## src/rtl/hamming_corrector.sv

```systemverilog
// Serial extended Hamming (16,11) decoder: receives a 16-bit codeword bit by bit,
// corrects single-bit errors, flags double-bit errors and streams out the 11 data bits.
module hamming_corrector (
  input  logic       clk,
  input  logic       rst_n,
  input  logic       datain,
  input  logic       din_valid,
  output logic       din_ready,
  output logic       dataout,
  output logic       dout_valid,
  output logic       dout_last,
  output logic       single_err,
  output logic       double_err,
  output logic [3:0] err_pos
);

  typedef enum logic [1:0] {RECV, CORR, SEND} state_t;

  state_t      state_reg, state_next;
  logic [3:0]  cnt_reg;
  logic [3:0]  syn_reg;
  logic        par_reg;
  logic [15:0] buf_reg;
  logic [3:0]  send_pos;

  // Codeword position of the idx-th data bit (parity lives at 0,1,2,4,8).
  function automatic logic [3:0] data_pos(input logic [3:0] idx);
    case (idx)
      4'd0:    data_pos = 4'd3;
      4'd1:    data_pos = 4'd5;
      4'd2:    data_pos = 4'd6;
      4'd3:    data_pos = 4'd7;
      4'd4:    data_pos = 4'd9;
      4'd5:    data_pos = 4'd10;
      4'd6:    data_pos = 4'd11;
      4'd7:    data_pos = 4'd12;
      4'd8:    data_pos = 4'd13;
      4'd9:    data_pos = 4'd14;
      default: data_pos = 4'd15;
    endcase
  endfunction

  assign send_pos = data_pos(cnt_reg);

  always_ff @(posedge clk or negedge rst_n) begin
    if (!rst_n) state_reg <= RECV;
    else        state_reg <= state_next;
  end

  always_comb begin
    state_next = state_reg;
    case (state_reg)
      RECV:    if (din_valid && cnt_reg == 4'd15) state_next = CORR;
      CORR:    state_next = SEND;
      SEND:    if (cnt_reg == 4'd10) state_next = RECV;
      default: state_next = RECV;
    endcase
  end

  always_comb begin
    din_ready  = (state_reg == RECV);
    dout_valid = (state_reg == SEND);
    dout_last  = (state_reg == SEND) && (cnt_reg == 4'd10);
    dataout    = (state_reg == SEND) ? buf_reg[send_pos] : 1'b0;
  end

  // cnt_reg indexes the codeword in RECV and the data bit in SEND.
  always_ff @(posedge clk or negedge rst_n) begin
    if (!rst_n) begin
      cnt_reg    <= 4'd0;
      syn_reg    <= 4'd0;
      par_reg    <= 1'b0;
      buf_reg    <= 16'd0;
      single_err <= 1'b0;
      double_err <= 1'b0;
      err_pos    <= 4'd0;
    end else begin
      case (state_reg)
        RECV: begin
          if (din_valid) begin
            buf_reg[cnt_reg] <= datain;
            if (datain) syn_reg <= syn_reg ^ cnt_reg;
            par_reg <= par_reg ^ datain;
            cnt_reg <= cnt_reg + 4'd1;
          end
        end
        CORR: begin
          cnt_reg <= 4'd0;
          if (par_reg) begin
            buf_reg[syn_reg] <= ~buf_reg[syn_reg];
            single_err       <= 1'b1;
            double_err       <= 1'b0;
            err_pos          <= syn_reg;
          end else if (syn_reg != 4'd0) begin
            single_err <= 1'b0;
            double_err <= 1'b1;
            err_pos    <= 4'd0;
          end else begin
            single_err <= 1'b0;
            double_err <= 1'b0;
            err_pos    <= 4'd0;
          end
        end
        SEND: begin
          if (cnt_reg == 4'd10) begin
            cnt_reg <= 4'd0;
            syn_reg <= 4'd0;
            par_reg <= 1'b0;
          end else begin
            cnt_reg <= cnt_reg + 4'd1;
          end
        end
        default: cnt_reg <= 4'd0;
      endcase
    end
  end

endmodule

```

## config.mk

```make
export PLATFORM = ihp-sg13g2
export DESIGN_NAME = hamming_corrector
export DESIGN_NICKNAME = d
export VERILOG_FILES = /design/src/rtl/hamming_corrector.sv
export SDC_FILE = /design/constraint.sdc
export NUM_CORES = 1
export LEC_CHECK = 0
export BUFFER_PORTS_ARGS = -buffer_cell sg13g2_buf_2
export CAP_MARGIN = 30
export CORE_UTILIZATION = 30
export CTS_CLUSTER_SIZE = 6
export DETAILED_ROUTE_END_ITERATION = 10
export GPL_ROUTABILITY_DRIVEN = 0
export GPL_TIMING_DRIVEN = 0
export PLACE_DENSITY_LB_ADDON = 0.12
export SYNTH_ARGS = -nofsm -noshare
export SYNTH_HDL_FRONTEND = slang
export SYNTH_SLANG_ARGS = --single-unit
```

## constraint.sdc

```tcl
create_clock -name clk -period 1.2 [get_ports clk]
set_input_delay 0.18 -clock clk [delete_from_list [all_inputs] [get_ports clk]]
set_output_delay 0.18 -clock clk [all_outputs]
set_load 0.005 [all_outputs]
```

==> results of run 1 <==
-- report_power, final --
part / total, mW / internal [mW] / switching (mW)
clock: 0.546 / 0.279 / 0.267
combinational: 3.00 / 1.53 / 1.47
sequential: 2.28 / 2.01 / 0.271
-- how the worst max path moves through the flow --
stage	cells past startpoint	to
5_1_grt	9	dataout
6_report	7	dataout
2_1_floorplan	5	dataout
3_3_place_gp	6	dataout
4_1_cts	7	dataout
3_5_place_dp	10	dataout
-- layout make-up --
type	instances	share of cell area, %
Sequential cell	30	29.9
Inverter	16	1.83
Timing Repair Buffer	66	15.0
Multi-Input combinational cell	202	43.3
Clock buffer	9	2.64
Buffer	18	7.07
Clock inverter	2	0.220
-- cells by family after synthesis --
family                    Yosys count
and+or+nand+nor                   123
AOI/OAI and AO/OA                  66
DFF                                30
muxes                               8
buffers and inverters              36
xor gates and xnor gates            5
-- routing by layer --
metal	GRT usage, %	routed length [um]	part of all wire [%]	vias up
Metal2	15.4	5250	52	1099
Metal3	10.1	4320	42	104
Metal4	0.497	604	5.9	2
Metal5	0	11	0.11	-
Metal1	-	-	-	1126
-- critical path: cells and delay by family (launching register included) --
kind	cells	cell delay (ns)
buffers and inverters	2	0.21
AND/OR/NAND/NOR	2	0.29
AO/OA/AOI/OAI	3	0.39
flip-flops	1	0.18
-- metrics by stage --
stage,util (%),power [mW],hold WS (ns)
6_report,39.7,5.82,0.178
5_1_grt,39.7,6.16,0.165
4_1_cts,36.5,5.40,0.161
3_5_place_dp,33.3,4.53,0.283
3_3_place_gp,32.3,4.48,0.277
2_1_floorplan,-,3.79,0.274
-- timing repair --
action,CTS,global route
gates resized for setup,39,33
setup buffers,12,23
setup endpoints to repair,26,25
pin swaps,12,22
hold endpoints to repair,0,0
-- placed cells by master, fill, tap and decap left out, drive strengths merged --
master  instances
mux2            6
inv            18
nor3            6
and3            1
nor4            3
a21o            2
o21ai          30
xor2            1
or3             2
a22oi          19
nand3b          6
nand2          13
and2           10
buf            93
nand3          24
nor2           26
dfrbpq         30
xnor2           4
nand4           5
or4             4
mux4            2
a21oi          12
or2             4
a221oi          3
nor2b           7
nand2b         12
==> impl_metrics.tcl, run 1 <==
set metrics [dict create \
    status "complete, but fails checks" \
    violations "setup timing" \
    max_slew_margin_pct 90.8 \
    clock-root-buffer "buf_4" \
    wl_per_cell_um 29.7 \
    worstSetupPathType "flip-flop to output port" \
    cts_inserted_buffers 9 \
    synth_comb_area_leader "simple AND/OR/NAND/NOR gates" \
    fp.dieH_um 149 \
    rsz0062_at_grt "true" \
    fp-row-count 29 \
    tns_ns -0.282 \
    synth_flop_cell "dfrbpq_1" \
    synth_nets 272 \
    finalCritPeriodShare_pct 124 \
    synth_compound_gate_area_share_pct 16.8 \
    nets 347 \
    slowest_delay_ns 0.19 \
    hold_path.class "input pin to flip-flop" \
    yosys-top-cells-area "dfrbpq_1 (38%), o21ai_1 (7.0%), nand3_1 (5.6%)" \
    cts_sinks 30 \
    crit_top_cell "a221oi_1" \
    io_pins 14 \
    antenna_found_initial 0 \
    dpl_cell_area_um2 4150 \
    drive_above_1_share_pct 27.1 \
    grt-ovfl-total 0 \
    hold_path.startpoint "din_valid" \
    yosysSeqAreaShare_pct 37.6 \
    cts_max_path_buffers 2 \
    maxCapViolations 0 \
    die_w_um 149 \
    arrival_ns 1.30 \
    drc 0 \
    irDropWorstVdd_mv 30.0 \
    drt_first_pass_iters 4 \
    setup-violations-final 1 \
    yosysTopAreaCellShare_pct 37.6 \
    drv_fanout 0 \
    rr_startpoint "state_reg[0]" \
    yosys.area_share.simple_pct 29.7 \
    yosys-top-cells-count "dfrbpq_1 (30), o21ai_1 (30), nand3_1 (24)" \
    diodes 0 \
    finalWirelength_um 10200 \
    drv_slew 0 \
    syn_inst 268 \
    grt_max_degree 9 \
    leakagePower_nw 502 \
    synth-xor-area-share_pct 1.86 \
    hold-path-endpoint "state_reg[0]" \
    period_minus_slack_ns 1.48 \
    critical_path.cell_chain "buf_8 > nor2_2 > a21o_1 > a221oi_1 > or4_1 > a221oi_1 > buf_2" \
    vias 2331 \
    skew_ns 0.0102 \
    syn_area_um2 3900 \
    startpoint_type "flip-flop" \
    vias_per_cell 6.80 \
    grt_pass1_wl_um 15400 \
    stdcell_area_um2 4950 \
    fmax_mhz 675 \
    final_cells 343 \
    critPathMaxFanout 6 \
    placeableCoreArea_um2 12500 \
    multi_input_area_um2 2140 \
    io_buffer_count 13 \
    tightest_slew_ns 0.232 \
    endpoint_kind "output port" \
    ys_seq_elements 30 \
    synth_area_leader_cell "dfrbpq_1" \
    ys_types 34 \
    powerDensity_nw_per_um2 1180 \
    first_iter_violations 188 \
    h-tree-depth 3 \
    nWellTaps 0 \
    hold_viol_final 0 \
    cp_slowest_cell "or4_1" \
    area_growth_syn_to_layout_pct 26.8 \
    r2r_slack_ns 0.02 \
    dp.cells 299 \
    largest_reg_flops 13 \
    crit_start "cnt_reg[0]" \
    cts.clk_slew.worst_paths_ns 0.05 \
    rr_worst_depth 9 \
    cts_tree "done" \
    setup_slack_ns -0.282 \
    first_global_vias 2252 \
    clk_latency_ns 0.23 \
    syn_avg_cell_area_um2 14.6 \
    pre_cts_ws_ns -0.340 \
    design.die.area_um2 22200 \
    initial_core_util_pct 31.3 \
    yosysWarnings 1 \
    cts-hold-fix-buffers 0 \
    grtUsageTotal_pct 6.35 \
    regArea_um2 1480 \
    reg2reg_to "buf_reg[15]" \
    drtAntennaViolNets 0 \
    hold_depth 3 \
    synth_mux_area_share_pct 4.74 \
    detailed_place_hpwl_um 7340 \
    critPathRequiredTime_ns 1.02 \
    fillers 790 \
]
No activity file was read; power rests on OpenSTA's default activity.
==> run 2: changes to the inputs <==
- clock period: 1.2 -> 1.5 ns (I/O delays scaled with it)
==> run 2 against run 1 <==
Register-to-register slack better by 0.14 ns. Total power fell by 23%. Final area down 6.0%. Non-clock buffer count decreased by 13. The run still ends with setup timing unresolved. Routed wire length is 2.3% lower. Core utilization down 2.4 points. Critical path depth did not move.
==> impl_metrics.tcl, run 2 (synthesis results as in run 1) <==
set metrics [dict create \
    status "complete, but fails checks" \
    violations "setup timing" \
    most-common-layout-cells "buf_1 (34), o21ai_1 (30), dfrbpq_1 (27), nand3_1 (24), nor2_1 (20)" \
    io_buffer_count 13 \
    grt_pass1_wl_um 15300 \
    crit_top_cell "a221oi_1" \
    clk_latency_ns 0.23 \
    tns_ns -0.00537 \
    critPathMaxFanout 6 \
    rsz0062_at_grt "true" \
    antenna_found_initial 0 \
    grtUsageTotal_pct 6.32 \
    critPathRequiredTime_ns 1.27 \
    crit_family "compound AO/OA/AOI/OAI gates" \
    setup-violations-final 1 \
    irDropWorstVdd_mv 22.0 \
    wl_per_cell_um 30.1 \
    nWellTaps 0 \
    die_w_um 149 \
    endpoint_kind "output port" \
    grt-ovfl-total 0 \
    power_mw 4.47 \
    io_pins 14 \
    clock-root-buffer "buf_4" \
    first_iter_violations 173 \
    drc 0 \
    cts_sinks 30 \
    drt_first_pass_iters 4 \
    cts-hold-fix-buffers 0 \
    stdcell_area_um2 4650 \
    critical_path.cell_chain "buf_8 > nor2_2 > a21o_1 > a221oi_1 > or4_1 > a221oi_1 > buf_2" \
    finalCritPeriodShare_pct 100 \
    mostFrequentLayoutCell "buf_1" \
    area_growth_syn_to_layout_pct 19.1 \
    fmax_mhz 664 \
    arrival_ns 1.28 \
    slowest_delay_ns 0.19 \
    period_minus_slack_ns 1.51 \
    cts_max_path_buffers 2 \
    tightest_slew_ns 0.319 \
    powerDensity_nw_per_um2 961 \
    finalWirelength_um 9950 \
    cp_slowest_cell "or4_1" \
    setup_slack_ns -0.00537 \
    h-tree-depth 3 \
    dp.cells 299 \
    maxCapViolations 0 \
    crit_buf_inv 2 \
    first_global_vias 2231 \
    drv_fanout 0 \
    grt_max_degree 9 \
    cts_tree "done" \
    vias 2204 \
    design.die.area_um2 22200 \
    largest_reg_flops 13 \
    detailed_place_hpwl_um 7340 \
    diodes 0 \
    startpoint_type "flip-flop" \
    worstSetupPathType "flip-flop to output port" \
    dpl_cell_area_um2 4150 \
    cts_inserted_buffers 9 \
    hold_path.class "input pin to flip-flop" \
    drtAntennaViolNets 0 \
    placeableCoreArea_um2 12500 \
    leakagePower_nw 511 \
    fp.dieH_um 149 \
    max_slew_margin_pct 87.3 \
    cts.clk_slew.worst_paths_ns 0.05 \
    nets 334 \
    initial_core_util_pct 31.3 \
    final_cells 330 \
    skew_ns 0.0120 \
    vias_per_cell 6.68 \
    drv_slew 0 \
    fp-row-count 29 \
    drive_above_1_share_pct 20.3 \
    hold_viol_final 0 \
]
[run 2: per-layer routing]
layer	routed length [um]	GRT usage, %	share of wire, %	vias up
Metal5	5	0	0.050	-
Metal4	829	0.435	8.3	2
Metal3	4250	9.99	43	102
Metal2	4870	15.5	49	1001
Metal1	-	-	-	1099
[run 2: worst reg2reg max path, stage by stage, from the launching register on]
cell and delay (ns):
dfrbpq_1 0.19, buf_8 0.09, buf_16 0.07, buf_16 0.06, buf_1 0.09, nand2_1 0.19, nor2_1 0.24, a22oi_1 0.11
o21ai_1 0.11, o21ai_1 0.07
[run 2: area by class of cell]
class                      instances  area [um2]
buffer                            19         330
inverter                          16        90.7
clock inverter                     2        10.9
fill                             815        7820
timing repair buffer              52         521
multi-input combinational        202        2090
sequential                        30        1480
clock buffer                       9         131
[run 2: power by group]
| part | switching, mW | internal, mW | total, mW |
|---|---|---|---|
| clock | 0.214 | 0.223 | 0.438 |
| combinational | 1.11 | 1.11 | 2.22 |
| sequential | 0.213 | 1.60 | 1.81 |
| total | 1.54 | 2.93 | 4.47 |
[run 2: timing repair]
item	CTS	global route
resized for setup	22	10
pin swaps	9	8
setup buffers	8	13
endpoints found under the setup margin	2	8
[run 2: stage by stage]
stage	worst slack, ns	utilization [%]	hold WS (ns)
after global placement	0.0910	32.3	0.277
after floorplan	0.405	-	0.274
after detailed placement	-0.0846	33.3	0.283
final	-0.00537	37.3	0.218
after global routing	-0.131	37.3	0.211
after CTS	-0.0662	35.7	0.206
[run 2: worst paths after layout]
check,start,to,slack [ns],cells after the start
worst max register to register,cnt_reg[0],buf_reg[15],0.16,9
worst min-delay path,din_valid,state_reg[0],0.22,3
worst max-delay path,cnt_reg[0],dataout,-0.005,7
worst min register to register,double_err,double_err,0.29,2
min in group asynchronous,rst_n,buf_reg[5],0.34,2
max in group asynchronous,rst_n,double_err,0.41,5
==> run 3: changes to the inputs <==
- BUFFER_PORTS_ARGS: -buffer_cell sg13g2_buf_2 -> -buffer_cell sg13g2_buf_1
- CORE_UTILIZATION: 30 -> 45
- TNS_END_PERCENT: default -> 50
==> run 3 against run 2 <==
The run now ends clean. Global-route usage increased by 1.7 points. Register-to-register slack lost 0.05 ns. First-iteration DRC count decreased by 2.9%. Total power decreased by 4.0%. Combinational power fell by 8%. Hold slack gained 0.069 ns. Routed wire length fell by 8.2%. Highest routed layer is now Metal4.
==> impl_metrics.tcl, run 3 (synthesis results as in run 1) <==
set metrics [dict create \
    status "complete, no violations" \
    arrival_ns 1.27 \
    crit_start "cnt_reg[0]" \
    drv_fanout 0 \
    critPathMaxFanout 7 \
    vias 2182 \
    grt_pass1_wl_um 14300 \
    fmax_mhz 670 \
    drtAntennaViolNets 0 \
    hold_path.class "input pin to flip-flop" \
    rr_worst_depth 7 \
    grt-ovfl-total 0 \
    stdcell_area_um2 4490 \
    io_pins 14 \
    drive_above_1_share_pct 18.0 \
    hold_viol_final 0 \
    critPathRequiredTime_ns 1.27 \
    area_growth_syn_to_layout_pct 15.1 \
    first_iter_violations 168 \
    drt_first_pass_iters 4 \
    drv_slew 0 \
    setup_slack_ns 0.00693 \
    cts_inserted_buffers 9 \
    pre_cts_ws_ns -0.0383 \
    diodes 0 \
    vias_per_cell 6.88 \
    cts_tree "done" \
    final_util_pct 53.5 \
    tns_ns 0 \
    startpoint_type "flip-flop" \
    fp.dieH_um 128 \
    most-common-layout-cells "buf_1 (33), o21ai_1 (30), dfrbpq_1 (27), nand3_1 (24), nor2_1 (20)" \
    hold-path-endpoint "state_reg[0]" \
    cts-hold-fix-buffers 0 \
    setup-violations-final 0 \
    r2r_slack_ns 0.11 \
    first_global_vias 2214 \
    h-tree-depth 3 \
    clk_latency_ns 0.23 \
    fp-row-count 24 \
    irDropWorstVdd_mv 7.53 \
    largest_reg_flops 13 \
    leakagePower_nw 269 \
    nWellTaps 0 \
    dpl_cell_area_um2 4130 \
    max_slew_margin_pct 88.1 \
    placeableCoreArea_um2 8400 \
    reg2reg_to "buf_reg[14]" \
    tightest_slew_ns 0.299 \
    cts.clk_slew.worst_paths_ns 0.03 \
    skew_ns 0.0101 \
    cts_max_path_buffers 2 \
    rsz0062_at_grt "true" \
    grt_max_degree 9 \
    antenna_found_initial 0 \
    fillers 495 \
    maxCapViolations 0 \
    worst_hold_slack_ns 0.287 \
    final_cells 317 \
    mostFrequentLayoutCell "buf_1" \
    nets 321 \
    finalWirelength_um 9140 \
    rr_startpoint "syn_reg[1]" \
    period_minus_slack_ns 1.49 \
    dp.cells 299 \
    initial_core_util_pct 46.5 \
    hold_depth 3 \
    drc 0 \
    wl_per_cell_um 28.8 \
    endpoint_kind "output port" \
    design.die.area_um2 16400 \
    io_buffer_count 13 \
    cts_sinks 30 \
    power_mw 4.29 \
    die_w_um 128 \
    detailed_place_hpwl_um 6790 \
    powerDensity_nw_per_um2 955 \
    clock-root-buffer "buf_4" \
    finalCritPeriodShare_pct 99.5 \
    worstSetupPathType "flip-flop to output port" \
    regArea_um2 1480 \
    multi_input_area_um2 2100 \
    grtUsageTotal_pct 8.06 \
    hold_path.startpoint "din_valid" \
]
## run 3: changes by cell type in the layout (fill, tap and decap cells not counted)
cell      change
buf_2        -10
buf_1         -1
buf_16        -1
buf_8         -1
nand2_1       -1
nand2_2       +1
nand2b_1      -1
nand2b_2      +1
## run 3: power breakdown
group          internal, mW  switching, mW
Clock                 0.223          0.201
Sequential             1.60          0.220
Combinational         0.999           1.05
Total                  2.82           1.47
## run 3: critical path, cell delays in order (launching register included)
cell and delay [ns]:
dfrbpq_1 0.18, buf_8 0.09, nor2_2 0.09, a21o_1 0.14, a221oi_1 0.08, or4_1 0.22
a221oi_1 0.14, buf_2 0.11
## run 3: final cells by class
| cell class | count | area share, % |
|---|---|---|
| Timing Repair Buffer | 39 | 8.68 |
| Sequential cell | 30 | 32.8 |
| Buffer | 19 | 6.54 |
| Multi-Input combinational cell | 202 | 46.8 |
| Clock buffer | 9 | 2.91 |
| Clock inverter | 2 | 0.242 |
| Inverter | 16 | 2.02 |
## run 3: repair_timing
item	CTS	global route
setup endpoints to repair	2	2
resized for setup	23	9
pin swaps	8	5
setup buffers	6	2
## run 3: worst max path at each step
| stage | endpoint | slack [ns] | depth (start not counted) |
|---|---|---|---|
| 6_report | dataout | 0.007 | 7 |
| 5_1_grt | dataout | -0.08 | 7 |
| 4_1_cts | dataout | -0.02 | 10 |
| 3_5_place_dp | dataout | -0.04 | 10 |
| 3_3_place_gp | dataout | 0.15 | 6 |
| 2_1_floorplan | dataout | 0.41 | 5 |
## run 3: per-layer routing
layer | track usage (%) | share of wire [%] | wire [um] | vias to the layer above
Metal4 | 0.467 | 6.1 | 561 | 0
Metal5 | 0 | 0 | 0 | -
Metal1 | - | - | - | 1070
Metal2 | 20.6 | 50 | 4580 | 1009
Metal3 | 12.2 | 44 | 4000 | 103
